Note: the PDK is modified. The flow below ran on ASAP7 with modified .lib files, in which the cells' delays, pin capacitances and power were randomly rescaled. The results are therefore not those of the original ASAP7. The other PDK files (.lef, .gds, wire RC) are unchanged.

--- config.mk ---
export PLATFORM = asap7
export DESIGN_NAME = bitwise_result_serializer
export DESIGN_NICKNAME = d
export VERILOG_FILES = /design/src/rtl/bitwise_pkg.sv /design/src/rtl/bitwise_result_serializer.sv
export SDC_FILE = /design/constraint.sdc
export NUM_CORES = 1
export LEC_CHECK = 0
export BUFFER_PORTS_ARGS = -buffer_cell BUFx4_ASAP7_75t_R
export CORE_MARGIN = 2.5
export CORE_UTILIZATION = 40
export CORNER = TC
export CTS_BUF_LIST = BUFx4_ASAP7_75t_R BUFx8_ASAP7_75t_R
export DETAILED_ROUTE_END_ITERATION = 7
export MAX_ROUTING_LAYER = M5
export PLACE_DENSITY_LB_ADDON = 0.1
export SKIP_LAST_GASP = 1
export SYNTH_ARGS = -nofsm -noshare
export SYNTH_HDL_FRONTEND = slang
export SYNTH_SLANG_ARGS = --single-unit
export TC_NLDM_LIB_FILES = /design/modified/asap7sc7p5t_AO_RVT_TT_nldm_211120.lib /design/modified/asap7sc7p5t_INVBUF_RVT_TT_nldm_220122.lib /design/modified/asap7sc7p5t_OA_RVT_TT_nldm_211120.lib /design/modified/asap7sc7p5t_SIMPLE_RVT_TT_nldm_211120.lib /design/modified/asap7sc7p5t_SEQ_RVT_TT_nldm_220123.lib
export TNS_END_PERCENT = 10
--- constraint.sdc ---
# times in ps, capacitances in fF
create_clock -name clk -period 340 [get_ports clk]
set_input_delay 0 -clock clk [delete_from_list [all_inputs] [get_ports clk]]
set_output_delay 0 -clock clk [all_outputs]
set_load 5 [all_outputs]
--- src/rtl/bitwise_pkg.sv ---
// ---------------------------------------------------------------------------
// bitwise_pkg
//
// Shared definitions for the bitwise result serializer:
//   WIDTH_DEF  - default width of each result word
//   NUM_RES    - number of result words in one set (NOT, AND, OR, XOR, XNOR)
//   IDX_W      - width of the operation index carried with every beat
//   OP_*       - operation index constants, in emission order
//   state_t    - serializer state type
// ---------------------------------------------------------------------------
package bitwise_pkg;

    localparam int WIDTH_DEF = 4;
    localparam int NUM_RES   = 5;
    localparam int IDX_W     = 3;

    localparam logic [IDX_W-1:0] OP_NOT  = 3'd0;
    localparam logic [IDX_W-1:0] OP_AND  = 3'd1;
    localparam logic [IDX_W-1:0] OP_OR   = 3'd2;
    localparam logic [IDX_W-1:0] OP_XOR  = 3'd3;
    localparam logic [IDX_W-1:0] OP_XNOR = 3'd4;

    typedef enum logic {
        IDLE,
        SEND
    } state_t;

endpackage

--- src/rtl/bitwise_result_serializer.sv ---
// ---------------------------------------------------------------------------
// bitwise_result_serializer
//
// Captures one full result set (NOT, AND, OR, XOR, XNOR words) from the
// bitwise operation unit in a single valid/ready handshake, then emits the
// five words one per accepted output beat, each tagged with its operation
// index. A new set can be captured on the same cycle the last beat of the
// previous set is accepted, so full-rate streaming has no idle cycle.
//
// Ports:
//   clk       - system clock, rising edge
//   rst       - asynchronous active-high reset
//   clear     - synchronous abort, drops any set in progress
//   in_valid  - upstream result set present on d0..d4
//   in_ready  - block can capture a set this cycle
//   d0..d4    - NOT, AND, OR, XOR, XNOR result words
//   out_valid - out_data/out_idx/out_last valid
//   out_ready - downstream accepts the current beat
//   out_data  - current result word
//   out_idx   - operation index 0..4
//   out_last  - high on the index-4 beat
//   busy      - a set is being held
//   out_par   - even parity of out_data (only with BITWISE_SER_PARITY_EN)
//
// Optional feature: define BITWISE_SER_PARITY_EN to add the out_par port.
// ---------------------------------------------------------------------------
module bitwise_result_serializer
    import bitwise_pkg::*;
#(
    parameter int WIDTH = WIDTH_DEF
) (
    input  logic             clk,
    input  logic             rst,
    input  logic             clear,
    input  logic             in_valid,
    output logic             in_ready,
    input  logic [WIDTH-1:0] d0,
    input  logic [WIDTH-1:0] d1,
    input  logic [WIDTH-1:0] d2,
    input  logic [WIDTH-1:0] d3,
    input  logic [WIDTH-1:0] d4,
    output logic             out_valid,
    input  logic             out_ready,
    output logic [WIDTH-1:0] out_data,
    output logic [IDX_W-1:0] out_idx,
    output logic             out_last,
    output logic             busy
`ifdef BITWISE_SER_PARITY_EN
    ,
    output logic             out_par
`endif
);

    state_t           state_q,     state_d;
    logic [IDX_W-1:0] idx_q,       idx_d;
    logic [WIDTH-1:0] hold_q [NUM_RES];
    logic [WIDTH-1:0] hold_d [NUM_RES];
    logic             out_valid_q, out_valid_d;
    logic [WIDTH-1:0] out_data_q,  out_data_d;
    logic [IDX_W-1:0] out_idx_q,   out_idx_d;
    logic             out_last_q,  out_last_d;
    logic             busy_q,      busy_d;
`ifdef BITWISE_SER_PARITY_EN
    logic             out_par_q,   out_par_d;
`endif

    logic capture;
    logic beat_done;

    // In SEND the block can only accept a new set while the final beat is
    // being handed off; clear always blocks capture.
    always_comb begin
        in_ready = 1'b0;
        unique case (state_q)
            IDLE:    in_ready = !clear;
            SEND:    in_ready = out_last_q && out_ready && !clear;
            default: in_ready = 1'b0;
        endcase
    end

    assign capture   = in_valid && in_ready;
    assign beat_done = out_valid_q && out_ready;

    // Next-state logic. Priority is clear, then capture (which in SEND only
    // happens on the accepted last beat), then advancing to the next word.
    // Output registers are loaded with the word they will show, so they stay
    // stable across backpressure without any extra logic.
    always_comb begin
        state_d     = state_q;
        idx_d       = idx_q;
        hold_d      = hold_q;
        out_valid_d = out_valid_q;
        out_data_d  = out_data_q;
        out_idx_d   = out_idx_q;
        out_last_d  = out_last_q;
        busy_d      = busy_q;

        if (clear || (beat_done && (idx_q == OP_XNOR) && !capture)) begin
            state_d     = IDLE;
            idx_d       = OP_NOT;
            out_valid_d = 1'b0;
            out_data_d  = '0;
            out_idx_d   = OP_NOT;
            out_last_d  = 1'b0;
            busy_d      = 1'b0;
        end else if (capture) begin
            state_d     = SEND;
            idx_d       = OP_NOT;
            hold_d[0]   = d0;
            hold_d[1]   = d1;
            hold_d[2]   = d2;
            hold_d[3]   = d3;
            hold_d[4]   = d4;
            out_valid_d = 1'b1;
            out_data_d  = d0;
            out_idx_d   = OP_NOT;
            out_last_d  = 1'b0;
            busy_d      = 1'b1;
        end else if (beat_done) begin
            idx_d       = idx_q + 3'd1;
            out_data_d  = hold_q[idx_d];
            out_idx_d   = idx_d;
            out_last_d  = (idx_d == OP_XNOR);
        end
    end

`ifdef BITWISE_SER_PARITY_EN
    // Parity follows the word loaded into out_data, so it shares its timing.
    assign out_par_d = ^out_data_d;
`endif

    // State and output registers, cleared asynchronously by rst.
    always_ff @(posedge clk or posedge rst) begin
        if (rst) begin
            state_q     <= IDLE;
            idx_q       <= OP_NOT;
            for (int i = 0; i < NUM_RES; i++) begin
                hold_q[i] <= '0;
            end
            out_valid_q <= 1'b0;
            out_data_q  <= '0;
            out_idx_q   <= OP_NOT;
            out_last_q  <= 1'b0;
            busy_q      <= 1'b0;
`ifdef BITWISE_SER_PARITY_EN
            out_par_q   <= 1'b0;
`endif
        end else begin
            state_q     <= state_d;
            idx_q       <= idx_d;
            hold_q      <= hold_d;
            out_valid_q <= out_valid_d;
            out_data_q  <= out_data_d;
            out_idx_q   <= out_idx_d;
            out_last_q  <= out_last_d;
            busy_q      <= busy_d;
`ifdef BITWISE_SER_PARITY_EN
            out_par_q   <= out_par_d;
`endif
        end
    end

    assign out_valid = out_valid_q;
    assign out_data  = out_data_q;
    assign out_idx   = out_idx_q;
    assign out_last  = out_last_q;
    assign busy      = busy_q;
`ifdef BITWISE_SER_PARITY_EN
    assign out_par   = out_par_q;
`endif

endmodule

--- asap7_excerpts/config.mk ---
# Excerpt of asap7/config.mk
# The design's config.mk overrides what is set with ?=.
export DONT_USE_CELLS          = *x1p*_ASAP7* *xp*_ASAP7*
export DONT_USE_CELLS          += SDF* ICG*
export IO_PLACER_H             ?= M4
export IO_PLACER_V             ?= M5
export PLACE_DENSITY ?= 0.60
export MIN_ROUTING_LAYER       ?= M2
export MIN_CLK_ROUTING_LAYER   ?= M4
export MAX_ROUTING_LAYER       ?= M7
--- asap7_excerpts/tech.lef ---
# Excerpt of asap7/lef/asap7_tech_1x_201209.lef
LAYER M2
  TYPE ROUTING ;
  DIRECTION HORIZONTAL ;
  WIDTH 0.018 ;
  PITCH 0.045 0.036 ;
END M2
LAYER M3
  TYPE ROUTING ;
  DIRECTION VERTICAL ;
  PITCH 0.036 ;
  WIDTH 0.018 ;
END M3
LAYER M4
  TYPE ROUTING ;
  DIRECTION HORIZONTAL ;
  PITCH 0.048 ;
  WIDTH 0.024 ;
END M4
LAYER M5
  TYPE ROUTING ;
  DIRECTION VERTICAL ;
  PITCH 0.048 ;
  WIDTH 0.024 ;
END M5
LAYER M6
  TYPE ROUTING ;
  DIRECTION HORIZONTAL ;
  PITCH 0.064 ;
  WIDTH 0.032 ;
END M6
LAYER M7
  TYPE ROUTING ;
  DIRECTION VERTICAL ;
  PITCH 0.064 ;
  WIDTH 0.032 ;
  TYPE ROUTING ;
  DIRECTION VERTICAL ;
END M7
# Excerpt of asap7/lef/asap7sc7p5t_28_R_1x_220121a.lef
SITE asap7sc7p5t
  CLASS CORE ;
  SIZE 0.054 BY 0.270 ;
END asap7sc7p5t
--- asap7_excerpts/setRC.tcl ---
# Excerpt of asap7/setRC.tcl
# kohm/um and fF/um, for estimates until the routed wires are extracted.
set_layer_rc -layer M2 -resistance 4.62311E-02 -capacitance 1.84542E-01
set_layer_rc -layer M3 -resistance 3.63251E-02 -capacitance 1.53955E-01
set_layer_rc -layer M4 -resistance 2.03083E-02 -capacitance 1.89434E-01
set_layer_rc -layer M5 -resistance 1.93005E-02 -capacitance 1.71593E-01
set_layer_rc -layer M6 -resistance 1.18619E-02 -capacitance 1.76146E-01
set_layer_rc -layer M7 -resistance 1.25311E-02 -capacitance 1.47030E-01
set_wire_rc -signal -resistance 3.23151E-02 -capacitance 1.73323E-01
set_wire_rc -clock -resistance 5.13971E-02 -capacitance 1.44549E-01
--- asap7_excerpts/modified/cells.lib ---
/* Modified .lib (not the original ASAP7 values) */
/* Excerpt of the modified library that the flow read. Cells: for some kinds of gate, the type with
   the most total area after synthesis (run 1). Some cells of the worst setup path after synthesis
   (run 1) are included. Some of that path's arcs have their delay table, with only the index points
   near the path's slews and loads. Where several tables fit an arc's edges, the slowest sets its
   delay; tables that set no delay on this path are left out. The other tables are samples, cut to
   their first index points. Units and nominal conditions, the same in each file, are given once.
   Everything else is left out. */
/* /design/modified/asap7sc7p5t_AO_RVT_TT_nldm_211120.lib (modified) */
library (asap7sc7p5t_AO_RVT_TT_nldm_211120) {
  delay_model : table_lookup;
  capacitive_load_unit (1,ff);
  leakage_power_unit : "1pW";
  time_unit : "1ps";
  voltage_unit : "1V";
  nom_voltage : 0.7;
  lu_table_template (delay_template_7x7_x1) {
    variable_1 : input_net_transition;
    variable_2 : total_output_net_capacitance;
  }
  cell (AO21x1_ASAP7_75t_R) {
    area : 0.08748;
    leakage_power () {
      value : 144.386;
    }
    pin (Y) {
      direction : output;
      function : "(A1 * A2) + (B)";
      max_capacitance : 46.08;
    }
    pin (A1) {
      direction : input;
      capacitance : 0.489302;
      rise_capacitance : 0.489302;
      fall_capacitance : 0.481782;
    }
    pin (A2) {
      direction : input;
      capacitance : 0.501618;
      rise_capacitance : 0.501618;
      fall_capacitance : 0.501257;
    }
    pin (B) {
      direction : input;
      capacitance : 0.502249;
      rise_capacitance : 0.496769;
      fall_capacitance : 0.502249;
    }
  }
  cell (AOI21x1_ASAP7_75t_R) {
    area : 0.11664;
    pin (Y) {
      direction : output;
      function : "(!A1 * !B) + (!A2 * !B)";
      max_capacitance : 23.04;
      timing () {
        related_pin : "A1";
        timing_sense : negative_unate;
        timing_type : combinational;
        cell_fall (delay_template_7x7_x1) {
          index_1 ("20, 40, 80");
          index_2 ("1.44, 2.88, 5.76, 11.52");
          values ( \
            "13.3887, 17.2985, 24.6291, 39.3466", \
            "17.4439, 22.5508, 30.8063, 45.4641", \
            "22.7218, 29.4178, 40.5412, 57.6652" \
          );
        }
      }
    }
    pin (A1) {
      direction : input;
      capacitance : 0.979018;
      rise_capacitance : 0.96697;
      fall_capacitance : 0.979018;
    }
    pin (A2) {
      direction : input;
      capacitance : 0.847694;
      rise_capacitance : 0.847694;
      fall_capacitance : 0.846969;
    }
    pin (B) {
      direction : input;
      capacitance : 0.998246;
      rise_capacitance : 0.998246;
      fall_capacitance : 0.996512;
    }
  }
}
/* /design/modified/asap7sc7p5t_INVBUF_RVT_TT_nldm_220122.lib (modified) */
library (asap7sc7p5t_INVBUF_RVT_TT_nldm_211120) {
  lu_table_template (delay_template_7x7_x1) {
    variable_1 : input_net_transition;
    variable_2 : total_output_net_capacitance;
  }
  cell (BUFx2_ASAP7_75t_R) {
    area : 0.0729;
    leakage_power () {
      value : 195.089;
    }
    pin (Y) {
      direction : output;
      function : "A";
      max_capacitance : 92.16;
    }
    pin (A) {
      direction : input;
      capacitance : 0.411395;
      rise_capacitance : 0.411395;
      fall_capacitance : 0.411357;
    }
  }
  cell (BUFx6f_ASAP7_75t_R) {
    area : 0.1458;
    pin (Y) {
      direction : output;
      function : "A";
      max_capacitance : 184.32;
      timing () {
        related_pin : "A";
        timing_sense : positive_unate;
        timing_type : combinational;
        cell_fall (delay_template_7x7_x1) {
          index_1 ("10, 20");
          index_2 ("2.88, 5.76, 11.52");
          values ( \
            "15.5635, 17.5439, 20.8592", \
            "18.7092, 20.6614, 23.9771" \
          );
        }
      }
    }
    pin (A) {
      direction : input;
      capacitance : 0.92621;
      rise_capacitance : 0.925301;
      fall_capacitance : 0.92621;
    }
  }
  cell (INVx1_ASAP7_75t_R) {
    area : 0.04374;
    leakage_power () {
      value : 54.2283;
    }
    pin (Y) {
      direction : output;
      function : "!A";
      max_capacitance : 46.08;
    }
    pin (A) {
      direction : input;
      capacitance : 0.51454;
      rise_capacitance : 0.51454;
      fall_capacitance : 0.514307;
    }
  }
  cell (INVx4_ASAP7_75t_R) {
    area : 0.08748;
    pin (Y) {
      direction : output;
      function : "!A";
      max_capacitance : 184.32;
      timing () {
        related_pin : "A";
        timing_sense : negative_unate;
        timing_type : combinational;
        cell_rise (delay_template_7x7_x1) {
          index_1 ("20, 40");
          index_2 ("5.76, 11.52");
          values ( \
            "16.5941, 23.2684", \
            "22.4292, 31.1117" \
          );
        }
      }
    }
    pin (A) {
      direction : input;
      capacitance : 1.93925;
      rise_capacitance : 1.93896;
      fall_capacitance : 1.93925;
    }
  }
}
/* /design/modified/asap7sc7p5t_OA_RVT_TT_nldm_211120.lib (modified) */
library (asap7sc7p5t_OA_RVT_TT_nldm_211120) {
  lu_table_template (delay_template_7x7_x1) {
    variable_1 : input_net_transition;
    variable_2 : total_output_net_capacitance;
  }
  power_lut_template (power_template_7x7_x1) {
    variable_1 : input_transition_time;
    variable_2 : total_output_net_capacitance;
  }
  cell (OA21x2_ASAP7_75t_R) {
    area : 0.10206;
    leakage_power () {
      value : 248.951;
    }
    pin (Y) {
      direction : output;
      function : "(A1 * B) + (A2 * B)";
      max_capacitance : 92.16;
      timing () {
        related_pin : "B";
        timing_sense : positive_unate;
        timing_type : combinational;
        when : "(A1 * !A2)";
        cell_rise (delay_template_7x7_x1) {
          index_1 ("10, 20");
          index_2 ("1.44, 2.88, 5.76");
          values ( \
            "23.6319, 27.4182, 34.003", \
            "25.9894, 29.7696, 36.3424" \
          );
        }
      }
      internal_power () {
        related_pin : "B";
        when : "(!A1 * A2)";
        rise_power (power_template_7x7_x1) {
          index_1 ("5, 10, 20");
          index_2 ("1.44, 2.88, 5.76");
          values ( \
            "0.0961139, 0.100759, 0.105471", \
            "0.0940649, 0.0985695, 0.103402", \
            "0.0917493, 0.0938347, 0.0990836" \
          );
        }
      }
    }
    pin (A1) {
      direction : input;
      capacitance : 0.377185;
      rise_capacitance : 0.372059;
      fall_capacitance : 0.377185;
    }
    pin (A2) {
      direction : input;
      capacitance : 0.397726;
      rise_capacitance : 0.397068;
      fall_capacitance : 0.397726;
    }
    pin (B) {
      direction : input;
      capacitance : 0.389405;
      rise_capacitance : 0.389405;
      fall_capacitance : 0.384275;
    }
  }
}
/* /design/modified/asap7sc7p5t_SIMPLE_RVT_TT_nldm_211120.lib (modified) */
library (asap7sc7p5t_SIMPLE_RVT_TT_nldm_211120) {
  lu_table_template (delay_template_7x7_x1) {
    variable_1 : input_net_transition;
    variable_2 : total_output_net_capacitance;
  }
  power_lut_template (power_template_7x7_x1) {
    variable_1 : input_transition_time;
    variable_2 : total_output_net_capacitance;
  }
  cell (AND2x2_ASAP7_75t_R) {
    area : 0.08748;
    leakage_power () {
      value : 142.297;
    }
    pin (Y) {
      direction : output;
      function : "(A * B)";
      max_capacitance : 92.16;
      timing () {
        related_pin : "A";
        timing_sense : positive_unate;
        timing_type : combinational;
        cell_rise (delay_template_7x7_x1) {
          index_1 ("5, 10");
          index_2 ("1.44, 2.88, 5.76");
          values ( \
            "19.2292, 22.775, 28.9356", \
            "20.4278, 23.963, 30.1472" \
          );
        }
      }
    }
    pin (A) {
      direction : input;
      capacitance : 0.391494;
      rise_capacitance : 0.391494;
      fall_capacitance : 0.380783;
    }
    pin (B) {
      direction : input;
      capacitance : 0.426321;
      rise_capacitance : 0.42608;
      fall_capacitance : 0.426321;
    }
  }
  cell (NAND2x1_ASAP7_75t_R) {
    area : 0.08748;
    leakage_power () {
      value : 119.519;
    }
    pin (Y) {
      direction : output;
      function : "(!A) + (!B)";
      max_capacitance : 46.08;
      timing () {
        related_pin : "B";
        timing_sense : negative_unate;
        timing_type : combinational;
        cell_rise (delay_template_7x7_x1) {
          index_1 ("10, 20, 40");
          index_2 ("0.72, 1.44");
          values ( \
            "7.82474, 10.1398", \
            "10.2475, 12.9205", \
            "13.6874, 17.3345" \
          );
        }
      }
      internal_power () {
        related_pin : "B";
        rise_power (power_template_7x7_x1) {
          index_1 ("5, 10");
          index_2 ("0.72, 1.44");
          values ( \
            "0.137665, 0.143142", \
            "0.13225, 0.13654" \
          );
        }
      }
    }
    pin (A) {
      direction : input;
      capacitance : 0.851557;
      rise_capacitance : 0.851557;
      fall_capacitance : 0.820415;
    }
    pin (B) {
      direction : input;
      capacitance : 0.851685;
      rise_capacitance : 0.850405;
      fall_capacitance : 0.851685;
    }
  }
  cell (NOR2x1_ASAP7_75t_R) {
    area : 0.08748;
    leakage_power () {
      value : 64.8296;
    }
    pin (Y) {
      direction : output;
      function : "(!A * !B)";
      max_capacitance : 46.08;
      timing () {
        related_pin : "A";
        timing_sense : negative_unate;
        timing_type : combinational;
        cell_rise (delay_template_7x7_x1) {
          index_1 ("5, 10");
          index_2 ("0.72, 1.44");
          values ( \
            "11.1104, 14.469", \
            "12.9104, 16.2955" \
          );
        }
      }
    }
    pin (A) {
      direction : input;
      capacitance : 0.86117;
      rise_capacitance : 0.828819;
      fall_capacitance : 0.86117;
    }
    pin (B) {
      direction : input;
      capacitance : 0.874775;
      rise_capacitance : 0.874775;
      fall_capacitance : 0.872651;
    }
  }
  cell (OR3x1_ASAP7_75t_R) {
    area : 0.08748;
    leakage_power () {
      value : 135.338;
    }
    pin (Y) {
      direction : output;
      function : "(A) + (B) + (C)";
      max_capacitance : 46.08;
      timing () {
        related_pin : "C";
        timing_sense : positive_unate;
        timing_type : combinational;
        cell_fall (delay_template_7x7_x1) {
          index_1 ("20, 40, 80");
          index_2 ("0.72, 1.44, 2.88");
          values ( \
            "26.1765, 29.1936, 34.1711", \
            "29.2743, 32.3212, 37.3331", \
            "33.71, 36.8863, 42.0723" \
          );
        }
      }
    }
    pin (A) {
      direction : input;
      capacitance : 0.550103;
      rise_capacitance : 0.550103;
      fall_capacitance : 0.548153;
    }
    pin (B) {
      direction : input;
      capacitance : 0.514348;
      rise_capacitance : 0.503821;
      fall_capacitance : 0.514348;
    }
    pin (C) {
      direction : input;
      capacitance : 0.514614;
      rise_capacitance : 0.503105;
      fall_capacitance : 0.514614;
    }
  }
  cell (TIEHIx1_ASAP7_75t_R) {
    area : 0.04374;
    leakage_power () {
      value : 0.885601;
    }
    pin (H) {
      direction : output;
      function : "1";
    }
  }
  cell (XNOR2x2_ASAP7_75t_R) {
    area : 0.16038;
    leakage_power () {
      value : 224.71;
    }
    pin (Y) {
      direction : output;
      function : "(A * B) + (!A * !B)";
      max_capacitance : 92.16;
      timing () {
        related_pin : "A";
        timing_sense : positive_unate;
        timing_type : combinational;
        when : "B";
        cell_rise (delay_template_7x7_x1) {
          index_1 ("5, 10");
          index_2 ("1.44, 2.88, 5.76");
          values ( \
            "20.78, 24.287, 30.3094", \
            "21.8756, 25.3821, 31.4058" \
          );
        }
      }
    }
    pin (A) {
      direction : input;
      capacitance : 0.729491;
      rise_capacitance : 0.726295;
      fall_capacitance : 0.729491;
    }
    pin (B) {
      direction : input;
      capacitance : 0.705261;
      rise_capacitance : 0.705261;
      fall_capacitance : 0.626827;
    }
  }
}
/* /design/modified/asap7sc7p5t_SEQ_RVT_TT_nldm_220123.lib (modified) */
library (asap7sc7p5t_SEQ_RVT_TT_nldm_220123) {
  lu_table_template (delay_template_7x7) {
    variable_1 : input_net_transition;
    variable_2 : total_output_net_capacitance;
  }
  power_lut_template (passive_power_template_7x1) {
    variable_1 : input_transition_time;
  }
  cell (DFFASRHQNx1_ASAP7_75t_R) {
    area : 0.37908;
    leakage_power () {
      value : 323.182;
    }
    pin (QN) {
      direction : output;
      function : "IQN";
      max_capacitance : 46.08;
      timing () {
        related_pin : "CLK";
        timing_sense : non_unate;
        timing_type : rising_edge;
        cell_fall (delay_template_7x7) {
          index_1 ("5, 10");
          index_2 ("1.44, 2.88");
          values ( \
            "72.6663, 84.0201", \
            "74.8224, 86.1818" \
          );
        }
      }
    }
    pin (CLK) {
      direction : input;
      capacitance : 0.379577;
      rise_capacitance : 0.379577;
      fall_capacitance : 0.378099;
      internal_power () {
        when : "(!D * !RESETN * !SETN * !QN)";
        rise_power (passive_power_template_7x1) {
          index_1 ("5, 10, 20");
          values ( \
            "0.229632, 0.227133, 0.222936" \
          );
        }
      }
    }
    pin (D) {
      direction : input;
      capacitance : 0.460577;
      rise_capacitance : 0.460577;
      fall_capacitance : 0.458179;
    }
    pin (RESETN) {
      direction : input;
      capacitance : 0.606628;
      rise_capacitance : 0.606628;
      fall_capacitance : 0.604606;
    }
    pin (SETN) {
      direction : input;
      capacitance : 0.885149;
      rise_capacitance : 0.883337;
      fall_capacitance : 0.885149;
    }
    ff (IQN,IQNN) {
      clear : "!SETN";
      clocked_on : "CLK";
      next_state : "!D";
      preset : "!RESETN";
    }
  }
}
The following results are with the modified .lib, not the original.
# After elaboration in Yosys (flattened, before gate mapping)
# Index checks and enable logic that the tools add are counted.
# word_totals
register_bits,29
inputBits,25
output_inout_bits,11
word_cells,43
# op_classes
addsub,1
magnitude_cmp,1
eq_ne,2
n_mux,15
bitwise,3
reduce_logical,12
# ops
op,count
two-way mux 4 bit,5
binary-select mux 4 bit (select 3 bit),1
two-way mux 3 bit,3
"equality test 3 bit, second input constant",2
logical AND 1 bit,6
two-way mux 1 bit,5
"greater-or-equal comparator 4 bit, second input constant",1
inverter 3 -> 4 bit,1
"adder 3 x 1 -> 3 bit, second input constant",1
nonzero test 3 bit,1
logical NOT 1 bit,2
inverter 1 bit,2
case mux 1 bit (2 select lines),1
AND reduction 2 bit,1
nonzero test 2 bit,1
logical OR 1 bit,1

# Longest topological paths before layout
# Gate-level depths: netlist (run 1).
# logic_depth
depth_word,9
ltp_mapped,8
depth_no_buf,5

# Least setup slack after synthesis (run 1)
# OpenSTA, ideal clock, no wires.
# synth_timing
path_kind,register to register
startpoint,register out_last_q (netlist: out_last)
endpoint,register hold_q[16] (netlist name)
setup_ps,22.8
arrival_time_ps,232.3
required_ps,317.2
setup_slack_ps,84.9
path_stages_with_launch,9
path_buffers,3
period_less_slack_ps,255.1
path_cell_list,DFFASRHQNx1 -> INVx4 -> AOI21x1 -> OR3x1 -> BUFx3 -> BUFx6f -> NAND2x1 -> OA21x2 -> BUFx3
# synth_via
elab_chain_len,9
# synth_rtl
item,line,rtl
from (decl),bitwise_result_serializer.sv:61,"logic out_last_q, out_last_d;"
from (signal assigned),bitwise_result_serializer.sv:155,out_last_q <= out_last_d;
logical AND 1 bit * (2 in series),bitwise_result_serializer.sv:76,SEND: in_ready = out_last_q && out_ready && !clear;
case mux 1 bit (2 select lines) *,bitwise_result_serializer.sv:74,unique case (state_q)
logical AND 1 bit *,bitwise_result_serializer.sv:81,assign capture = in_valid && in_ready;
logical NOT 1 bit,bitwise_result_serializer.sv:98,if (clear || (beat_done && (idx_q == OP_XNOR) && !capture)) begin
logical AND 1 bit,bitwise_result_serializer.sv:98,
logical OR 1 bit,bitwise_result_serializer.sv:98,
inverter 1 bit (no source line),-,
AND reduction 2 bit (no source line) *,-,
to (signal assigned),bitwise_result_serializer.sv:151,hold_q <= hold_d;
to (decl),bitwise_result_serializer.sv:56,logic [WIDTH-1:0] hold_q [NUM_RES];
# Every way passes the cells marked *; elsewhere a longest branch is shown, timed or not.
# A chain may end at the register's enable or synchronous reset.

# Use of the excerpt's cells after synthesis (run 1)
# synth_cell_usage
cell,count,total_area_um2
DFFASRHQNx1,29,10.993
OA21x2,23,2.347
NAND2x1,20,1.750
BUFx2,16,1.166
AO21x1,8,0.700
OR3x1,8,0.700
INVx1,11,0.481
AND2x2,5,0.437
NOR2x1,4,0.350
XNOR2x2,2,0.321
BUFx6f,2,0.292
AOI21x1,2,0.233
INVx4,2,0.175
TIEHIx1,1,0.044
types not in the excerpt (15),42,4.549
total,175,24.538

# Slew, load and delay along the worst setup path after synthesis (run 1)
# OpenSTA, ideal clock, no wires.
# synth_path_start
path_kind,register to register
launch_clock_arrival_ps,0.0
# synth_path_arcs
cell,pins,edge_in_out,in_slew_ps,fanout,load_cap_fF,cell_delay_ps
DFFASRHQNx1,CLK -> QN,rise -> fall,0.0,1,1.94,74.4
INVx4,A -> Y,fall -> rise,39.2,3,6.30,23.0
AOI21x1,A1 -> Y,rise -> fall,26.5,3,3.45,20.5
OR3x1,C -> Y,fall -> fall,29.4,2,0.90,28.4
BUFx3,A -> Y,fall -> fall,11.2,10,6.34,22.4
BUFx6f,A -> Y,fall -> fall,16.5,10,8.52,21.2
NAND2x1,B -> Y,fall -> rise,12.7,1,0.39,7.4
OA21x2,B -> Y,rise -> rise,13.0,1,0.48,21.8
BUFx3,A -> Y,rise -> rise,8.6,1,0.46,13.2
# synth_path_end
arrival_time_ps,232.3
required_ps,317.2
setup_slack_ps,84.9

The following results are with the modified .lib, not the original.
==> flow_summary.ini, run 1 <==
[global_routing]
global_route.usage.m3_pct = 7.798
grt_util_all_layers_pct = 5.271
first_global_vias = 1713
maximum_number_of_pins_on_one_net_before_global_route_repair = 30
global_route.peak_usage_layer = M2
grt.m4_usage_pct = 2.178
overflow = 0
grt_first_pass_wirelength_um = 858
grt.m2_usage_pct = 8.094

[worst_setup_path]
cp.required_ps = 379
ff2ff_path_depth = 5
setup.worst_path.end_class = register
reg2reg_to = out_data[3]$_DFFE_PP0P_
worstReg2RegStart = out_idx[0]$_DFFE_PP0P_
crit_fanout = 10
timing.reg2reg.setup_slack_ps = 50
worst-endpoint-arrival_ps = 329
worstSetupStartpointType = register
worstSetupPathType = reg -> reg

[logic_synthesis]
synth_warnings = 1
gate_count_post_synth = 175
netlist_area_um2 = 24.54
synth-async-reset-ratio_pct = 100.0
synthMostInstantiatedCell = DFFASRHQNx1
synth_largest_type_area_fraction_pct = 44.80
post_synth_most_frequent_cells = DFFASRHQNx1 (29), OA21x2 (23), NAND2x1 (20)
synth.yosys.seq_area_share_pct = 44.80
synth_ff_type = DFFASRHQNx1
synthesis.area_per_instance_um2 = 0.1402
synth_largest_area_cell = DFFASRHQNx1
synth.lib_cells_used.distinct = 29
synth.area.top_cells = DFFASRHQNx1 (45%), OA21x2 (9.6%), NAND2x1 (7.1%), BUFx2 (4.8%), BUFx3 (4.6%)
postSynthRegisterBits = 29

[pwr]
seqPwrFrac_pct = 41.6
comb_power_share_pct = 29.2
p_leak_nw = 31.27
power_per_cell_area_nw_per_um2 = 7518
intPower_uw = 172.7
netSwitchingPower_uw = 69.86
power.clock.fraction_pct = 29.2
sw_ratio_pct = 28.80
vdd_drop_max_v = 0.001646

[sta]
setup_repair_after_global_routing_missed_its_margin = false
worst-slew-pin-transition_ps = 231.1
worst_clock_skew_ps = 1.847
final_hold_viol_count = 0
final.setup.tns_ps = 0
fmax_mhz = 3453
max_slew_margin_pct = 27.80
final-max-slew-violation-count = 0
layout_min_cycle_time_ps = 289.6
finalCritPeriodShare_pct = 85.18
timing.final.setup_violations = 0

[routing]
drt_pre_antenna_iters = 4
route.detailed.drc = 0
drt_wl_cell_um = 1.652
route.final.wire_length_um = 517
detailedRoute.firstIterationViolations = 30
detailroute.via_count = 1739
drt.antenna.violating_nets = 0
vias_per_cell = 5.556

[floorplan]
io_pins = 36
fp.dieArea_um2 = 164.7
row_count = 28
die-width_um = 12.83
initial_core_util_pct = 41.74
core_box_area_um2 = 58.79
die_height_um = 12.83

[flow_run]
max-cap-violations = 0

[clocking]
cts_tree = built
clk_pin_slew_worst_paths_ps = 15
clk_latency_ps = 44
clk_path_buf_depth = 2
cts.htree.levels = 2
buffer_type_at_the_clock_tree_root = BUFx4
cts_buffers = 5
cts.sinks = 29
cts_resized = 0

[min_path]
hold_path_startpoint = out_ready
worstHoldPathCells = 3
worst_hold_path_type = in -> reg
min_delay_worst_endpoint = out_idx[1]$_DFFE_PP0P_

[layout]
final_net_count = 281
layout-drive-gt1-share_pct = 53.31
final_cell_count_no_fill = 313
final_cell_area_um2 = 32.27
final.fill_count = 339
antennaDiodeCount = 0
area_growth_pct = 31.49

[placement]
finalWeightedCongestion = 0.5456
count_of_buffers_inserted_at_the_top_level_ports = 35
detailedPlacementHpwl_um = 394.8
placed_area_um2 = 28.61
placed_cells_incl_taps = 266

[outcome]
outcome = completed
## layout make-up
class	count	area, µm²	share of cell area (%)
sequential	29	10.99	34.07
multi-input combinational	97	9.944	30.82
timing repair buffer	78	6.765	20.97
tap	56	1.633	5.061
tie	29	1.268	3.931
inverter	16	0.8456	2.621
clock buffer	8	0.8165	2.531
## layout by cell type, fill, tap and decap left out, drive strengths merged
master and instances:
AND2 5, AO22 1, XNOR2 2, DFFASRHQN 29, OAI21 3, AO32 2
OR3 8, INV 16, AO33 1, AO222 2, OA22 2, OA21 23
AOI21 2, OR2 5, TIEHI 29, NOR2 5, BUF 86, NOR3 1
NAND2 20, AO21 8, OA211 4, AND3 3
## power groups by stage
stage / sequential [mW] / clock [mW] / combinational, mW
floorplan: 0.100 / 0 / 0.0649
global placement: 0.103 / 0 / 0.0625
detailed placement: 0.103 / 0 / 0.0633
CTS: 0.101 / 0.0721 / 0.0710
global route: 0.102 / 0.0745 / 0.0753
finish: 0.101 / 0.0708 / 0.0708
## cells by family (layout without fill, tap and decap cells)
| family | Yosys count | after routing | share of synthesized area [%] |
|---|---|---|---|
| AOI/OAI and AO/OA | 48 | 48 | 21.39 |
| buffers and inverters | 48 | 102 | 14.50 |
| and+or+nand+nor | 47 | 47 | 17.83 |
| DFF | 29 | 29 | 44.80 |
| xor gates and xnor gates | 2 | 2 | 1.307 |
| other | 1 | 29 | 0.1783 |
## critical path, stage by stage, from the launching register on
cell	delay (ps)
DFFASRHQNx1	116
NOR2x1	49
OA211x2	51
OR3x1	25
AO32x1	25
BUFx2	16
## stage by stage
stage	hold WS, ps	total power [mW]	util, %	setup WS (ps)
6_report	1.205	0.2426	54.89	50.39
4_1_cts	0.07193	0.2444	54.89	56.15
2_1_floorplan	11.22	0.1650	-	84.92
3_5_place_dp	25.19	0.1659	48.66	72.63
5_1_grt	0.9551	0.2520	54.89	47.04
3_3_place_gp	24.79	0.1653	48.66	71.37
## worst max-delay path by stage
stage	startpoint	end	slack (ps)	cells after the start
after CTS	out_idx[0]$_DFFE_PP0P_	out_data[3]$_DFFE_PP0P_	56	5
after global routing	out_idx[0]$_DFFE_PP0P_	out_data[3]$_DFFE_PP0P_	47	5
final	out_idx[0]$_DFFE_PP0P_	out_data[3]$_DFFE_PP0P_	50	5
after floorplan	out_last$_DFFE_PP0P_	hold_q[16]$_DFFE_PP0P_	85	8
after detailed placement	out_idx[0]$_DFFE_PP0P_	out_data[3]$_DFFE_PP0P_	73	4
after global placement	out_idx[0]$_DFFE_PP0P_	out_data[3]$_DFFE_PP0P_	71	4
## flip-flops by register name, indices dropped and copies added, names as in the netlist
register	count
hold_q	20
out_data	4
out_idx	3
out_last	1
out_valid	1
## metal layers
metal	vias to the layer above	wire length, µm
M7	-	0
M6	0	0
M5	0	28
M4	27	43
M3	71	251
M2	954	193
M1	687	-
## what timing repair did
item | CTS | global route
endpoints found under the hold margin | 25 | 0
setup buffers | 0 | 0
hold buffers | 39 | 0
Note: power is estimated with default switching activity, not from simulation.
==> inputs of run 2 (changes only) <==
--- a/config.mk
+++ b/config.mk
@@ -6,13 +6,15 @@
 export NUM_CORES = 1
 export LEC_CHECK = 0
 export BUFFER_PORTS_ARGS = -buffer_cell BUFx4_ASAP7_75t_R
+export CELL_PAD_IN_SITES_DETAIL_PLACEMENT = 1
+export CELL_PAD_IN_SITES_GLOBAL_PLACEMENT = 2
 export CORE_MARGIN = 2.5
-export CORE_UTILIZATION = 40
+export CORE_UTILIZATION = 38
 export CORNER = TC
 export CTS_BUF_LIST = BUFx4_ASAP7_75t_R BUFx8_ASAP7_75t_R
 export DETAILED_ROUTE_END_ITERATION = 7
 export MAX_ROUTING_LAYER = M5
-export PLACE_DENSITY_LB_ADDON = 0.1
+export PLACE_DENSITY = 0.82
 export SKIP_LAST_GASP = 1
 export SYNTH_ARGS = -nofsm -noshare
 export SYNTH_HDL_FRONTEND = slang
The following results are with the modified .lib, not the original.
==> run 2 against run 1 <==
Net effect: critical path type unchanged; non-clock buffer count decreased by 2; routed wire length increased by 7.9%; maximum frequency increased by 1.3%.
==> flow_summary.ini, run 2 (synthesis gave the netlist of run 1 again) <==
[flow_run]
max-cap-violations = 0

[layout]
final_cell_area_um2 = 32.29
max_flop_register = hold_q
sequential_cell_area_um2 = 10.99
layout.cells.most_common_list = BUFx4 (40), BUFx2 (40), DFFASRHQNx1 (29), TIEHIx1 (29), OA21x2 (23)
final_cell_count_no_fill = 313
area_growth_pct = 31.61
antennaDiodeCount = 0
layout-drive-gt1-share_pct = 52.94
final_net_count = 279
final.fill_count = 457
largest_register_ff_count = 20
multi_input_comb_area_um2 = 9.944

[sta]
fmax_mhz = 3498
layout_min_cycle_time_ps = 285.9
final.setup.tns_ps = 0
worst-slew-pin-transition_ps = 234.9
setup_repair_after_global_routing_missed_its_margin = false
timing.final.setup_violations = 0
finalCritPeriodShare_pct = 84.09
final_hold_viol_count = 0
final-max-slew-violation-count = 0
worst_clock_skew_ps = 2.125
worst_hold_slack_ps = 2.692
max_slew_margin_pct = 26.59

[routing]
route.detailed.drc = 0
drt_wl_cell_um = 1.783
drt_pre_antenna_iters = 2
route.final.wire_length_um = 558
detailedRoute.firstIterationViolations = 31
detailroute.via_count = 1742
drt.antenna.violating_nets = 0
vias_per_cell = 5.565

[clocking]
cts_buffers = 5
cts_tree = built
clk_path_buf_depth = 2
buffer_type_at_the_clock_tree_root = BUFx4
clk_pin_slew_worst_paths_ps = 16
clk_latency_ps = 45
cts_resized = 0
cts.sinks = 29
cts.htree.levels = 2

[worst_setup_path]
worstSetupStartpointType = register
timing.critical_path.slowest_cell_delay_ps = 120
crit_fanout = 13
worstReg2RegStart = out_idx[1]$_DFFE_PP0P_
timing.critical_path.slowest_stage_cell = DFFASRHQNx1
worst_setup_path_endpoint = out_data[3]$_DFFE_PP0P_
setup.worst_path.end_class = register
critPathLaunch = out_idx[1]$_DFFE_PP0P_
crit_chain = NOR2x1, OA211x2, OR3x1, AO32x1, BUFx2
worst-endpoint-arrival_ps = 327
reg2reg_to = out_data[3]$_DFFE_PP0P_
ff2ff_path_depth = 5
timing.reg2reg.setup_slack_ps = 54
cp.required_ps = 381
worstSetupPathType = reg -> reg

[floorplan]
die-width_um = 13.04
initial_core_util_pct = 39.21
die_height_um = 13.04
fp.dieArea_um2 = 169.9
core_box_area_um2 = 62.58
io_pins = 36
row_count = 29

[placement]
finalWeightedCongestion = 0.5854
count_of_buffers_inserted_at_the_top_level_ports = 35
placed_cells_incl_taps = 265
placed_area_um2 = 28.46
detailedPlacementHpwl_um = 428.4

[global_routing]
first_global_vias = 1818
overflow = 0
maximum_number_of_pins_on_one_net_before_global_route_repair = 30
grt_first_pass_wirelength_um = 912
grt_util_all_layers_pct = 5.446

[pwr]
seqPwrFrac_pct = 40.5
vdd_drop_max_v = 0.002433
power.clock.fraction_pct = 31.0
total_power_uw = 251.0
comb_power_share_pct = 28.5
intPower_uw = 177.6
power_per_cell_area_nw_per_um2 = 7773
sw_ratio_pct = 29.25
p_leak_nw = 31.03
netSwitchingPower_uw = 73.44

[outcome]
outcome = completed

[min_path]
worst_hold_path_type = in -> reg
## run 2: cell count changes in the layout (fill, tap and decap cells not counted)
cell	change
INVx2	+1
BUFx4	-3
BUFx3	-4
BUFx8	+2
BUFx6f	+1
BUFx2	+1
## run 2: through the flow
stage               worst slack, ps  utilization, %
global route                  44.37           51.61
detailed placement            68.47           45.48
floorplan                     84.92               -
CTS                           56.68           51.61
global placement              72.40           45.48
finish                        54.08           51.61
## run 2: area by class of cell
class | count | area share (%)
Sequential cell | 29 | 34.04
Clock inverter | 1 | 0.1806
Clock buffer | 7 | 2.664
Inverter | 16 | 2.619
Tie cell | 29 | 3.928
Tap cell | 58 | 5.237
Timing Repair Buffer | 76 | 20.54
Multi-Input combinational cell | 97 | 30.79
## run 2: power groups by stage
stage / logic [mW] / clock network, mW / registers [mW]
after global routing: 0.0759 / 0.0824 / 0.103
after global placement: 0.0627 / 0 / 0.103
after detailed placement: 0.0639 / 0 / 0.104
after floorplan: 0.0649 / 0 / 0.100
final: 0.0715 / 0.0779 / 0.102
after CTS: 0.0720 / 0.0790 / 0.102
## run 2: how the worst min path moves through the flow
stage               from                      end  slack (ps)  cells after the start
3_5_place_dp       d0[3]  out_data[3]$_DFFE_PP0P_          25                      2
2_1_floorplan      d0[0]  out_data[0]$_DFFE_PP0P_          11                      1
6_report           clear    out_valid$_DFFE_PP0P_           3                      4
3_3_place_gp       d0[3]  out_data[3]$_DFFE_PP0P_          25                      2
5_1_grt        out_ready   out_idx[1]$_DFFE_PP0P_           2                      3
4_1_cts            clear    out_valid$_DFFE_PP0P_           1                      4
## run 2: what timing repair did
| item | in CTS | in global routing |
|---|---|---|
| endpoints found under the hold margin | 25 | 0 |
| setup buffers | 0 | 0 |
| hold buffers | 40 | 0 |
## run 2: worst max-delay path: cells and delay by family, from the launching register on
| family | cells | cell delay, ps |
|---|---|---|
| flops | 1 | 120 |
| simple gates | 2 | 68 |
| buf+inv | 1 | 16 |
| compound gates | 2 | 76 |
## run 2: layer usage
| metal | vias to the layer above | share of wire [%] | wire [µm] | track usage [%] |
|---|---|---|---|---|
| M3 | 76 | 48 | 269 | 8.464 |
| M7 | - | 0 | 0 | - |
| M2 | 957 | 36 | 200 | 8.017 |
| M5 | 0 | 7.3 | 41 | 1.814 |
| M4 | 26 | 8.4 | 47 | 2.111 |
| M1 | 683 | - | - | - |
| M6 | 0 | 0 | 0 | - |
==> inputs of run 3 (changes only) <==
--- a/config.mk
+++ b/config.mk
@@ -9,12 +9,12 @@
 export CELL_PAD_IN_SITES_DETAIL_PLACEMENT = 1
 export CELL_PAD_IN_SITES_GLOBAL_PLACEMENT = 2
 export CORE_MARGIN = 2.5
-export CORE_UTILIZATION = 38
+export CORE_UTILIZATION = 34
 export CORNER = TC
 export CTS_BUF_LIST = BUFx4_ASAP7_75t_R BUFx8_ASAP7_75t_R
 export DETAILED_ROUTE_END_ITERATION = 7
 export MAX_ROUTING_LAYER = M5
-export PLACE_DENSITY = 0.82
+export PLACE_DENSITY = 0.78
 export SKIP_LAST_GASP = 1
 export SYNTH_ARGS = -nofsm -noshare
 export SYNTH_HDL_FRONTEND = slang
==> constraint.sdc (replaced) <==
# times in ps, capacitances in fF
create_clock -name clk -period 231 [get_ports clk]
set_input_delay 0 -clock clk [delete_from_list [all_inputs] [get_ports clk]]
set_output_delay 0 -clock clk [all_outputs]
set_load 5 [all_outputs]
The following results are with the modified .lib, not the original.
==> run 3 against run 2 <==
Net effect: routed wire length rose by 11%; sequential power rose by 45%; clock power rose by 40%; clock skew rose by 0.60 ps; sequential share of layout area fell by 2.5 points; critical path depth rose by 2; global-route usage fell by 0.18 points; die area rose by 7.2%; critical path type unchanged.
==> flow_summary.ini, run 3 (synthesis gave the netlist of run 1 again) <==
[outcome]
outcome = completed

[sta]
final-max-slew-violation-count = 0
layout_min_cycle_time_ps = 228.8
final.setup.tns_ps = 0
finalCritPeriodShare_pct = 99.06
setup_repair_after_global_routing_missed_its_margin = true
timing.final.setup_violations = 0
max_slew_margin_pct = 62.52
post-route-worst-setup-slack_ps = 2.171
worst_clock_skew_ps = 2.723
final_hold_viol_count = 0
fmax_mhz = 4370
worst-slew-pin-transition_ps = 119.9

[routing]
route.detailed.drc = 0
drt.antenna.violating_nets = 0
vias_per_cell = 5.460
drt_wl_cell_um = 1.834
detailedRoute.firstIterationViolations = 53
detailroute.via_count = 1840
drt_pre_antenna_iters = 4
route.final.wire_length_um = 618

[pwr]
power.clock.fraction_pct = 28.8
sw_ratio_pct = 29.62
total_power_uw = 378.7
vdd_drop_max_v = 0.002560
power_per_cell_area_nw_per_um2 = 10860
comb_power_share_pct = 32.2
seqPwrFrac_pct = 39.0
p_leak_nw = 37.51
intPower_uw = 266.5
netSwitchingPower_uw = 112.2

[placement]
placed_area_um2 = 29.63
count_of_buffers_inserted_at_the_top_level_ports = 35
detailedPlacementHpwl_um = 441.2
pre_cts_ws_ps = 6.838
finalWeightedCongestion = 0.5638

[global_routing]
grt_first_pass_wirelength_um = 927
first_global_vias = 1832
grt.m4_usage_pct = 2.472
overflow = 0
grt_util_all_layers_pct = 5.264
grt.m2_usage_pct = 7.777
global_route.usage.m3_pct = 7.565
global_route.peak_usage_layer = M2
maximum_number_of_pins_on_one_net_before_global_route_repair = 22

[floorplan]
die_height_um = 13.50
core_box_area_um2 = 68.23
die-width_um = 13.50
io_pins = 36
fp.dieArea_um2 = 182.1
row_count = 30
initial_core_util_pct = 35.96

[layout]
layout.cells.most_common_list = BUFx2 (42), BUFx4 (41), DFFASRHQNx1 (29), TIEHIx1 (29), OA21x2 (23)
leading_cell_type_in_the_layout_fill_and_taps_excluded = BUFx2
layout-drive-gt1-share_pct = 57.04
final_cell_area_um2 = 34.86
final_net_count = 301
largest_register_ff_count = 20
antennaDiodeCount = 0
area_growth_pct = 42.07
finish.utilization_pct = 51.09
max_flop_register = hold_q

[worst_setup_path]
worstSetupPathType = reg -> reg
timing.critical_path.slowest_cell_delay_ps = 82
cp.required_ps = 256
timing.reg2reg.setup_slack_ps = 2
setup.worst_path.end_class = register
timing.critical_path.slowest_stage_cell = DFFASRHQNx1
crit_chain = INVx4, AOI21x1, OR3x1, BUFx6f, BUFx12f, NAND2x1, OA21x2
crit_fanout = 6
worst-endpoint-arrival_ps = 254
worstSetupStartpointType = register

[clocking]
clk_pin_slew_worst_paths_ps = 16
cts.htree.levels = 2
cts_tree = built
buffer_type_at_the_clock_tree_root = BUFx4
clk_path_buf_depth = 2
cts.sinks = 29
cts_buffers = 5
clk_latency_ps = 46

[flow_run]
max-cap-violations = 0

[min_path]
worst_hold_path_type = in -> reg
run 3: changes by cell type in the layout (fill, tap and decap cells not counted), sizes merged:
cell	delta
BUF	+22
run 3: metal layers:
layer	vias to the layer above	wire length, µm
M1	727	-
M2	1008	222
M3	78	286
M4	27	64
M5	0	45
M6	0	0
M7	-	0
run 3: power groups by stage:
stage,combinational (mW),clock [mW],sequential [mW]
2_1_floorplan,0.0971,0,0.147
3_3_place_gp,0.100,0,0.150
4_1_cts,0.113,0.111,0.148
6_report,0.122,0.109,0.148
5_1_grt,0.129,0.116,0.149
3_5_place_dp,0.101,0,0.150
run 3: worst paths after layout:
path	depth (start not counted)	endpoint	start
min in group asynchronous	4	hold_q[9]$_DFFE_PP0P_	rst
worst max-delay path	7	hold_q[13]$_DFFE_PP0P_	out_last$_DFFE_PP0P_
max in group asynchronous	5	hold_q[15]$_DFFE_PP0P_	rst
worst max register to register	7	hold_q[13]$_DFFE_PP0P_	out_last$_DFFE_PP0P_
worst min-delay path	4	hold_q[0]$_DFFE_PP0P_	d4[0]
worst min register to register	2	hold_q[12]$_DFFE_PP0P_	hold_q[12]$_DFFE_PP0P_
run 3: final cells by class:
type,instances,area [µm²]
clock buffer,7,0.7873
clock inverter,1,0.07290
fill,499,33.37
inverter,16,0.8456
multi-input combinational,97,10.06
sequential,29,10.99
tap,60,1.750
tie,29,1.268
timing repair buffer,98,9.083
run 3: repair_timing:
action                                  CTS  global route
gates resized for setup                   0             5
setup buffers                             0             9
endpoints found under the hold margin    38             0
hold buffers                             41             0
endpoints found under the setup margin    0            11
run 3: through the flow:
step,hold slack (ps),instances
global route,2.045,337
CTS,2.864,326
detailed placement,25.87,277
global placement,26.22,277
finish,3.577,337
floorplan,11.22,203
run 3: critical path: cells and delay by family (launching register included):
family | cells | cell delay (ps)
AND/OR/NAND/NOR | 2 | 39
AO/OA/AOI/OAI | 2 | 37
buffers and inverters | 3 | 50
flip-flops | 1 | 82
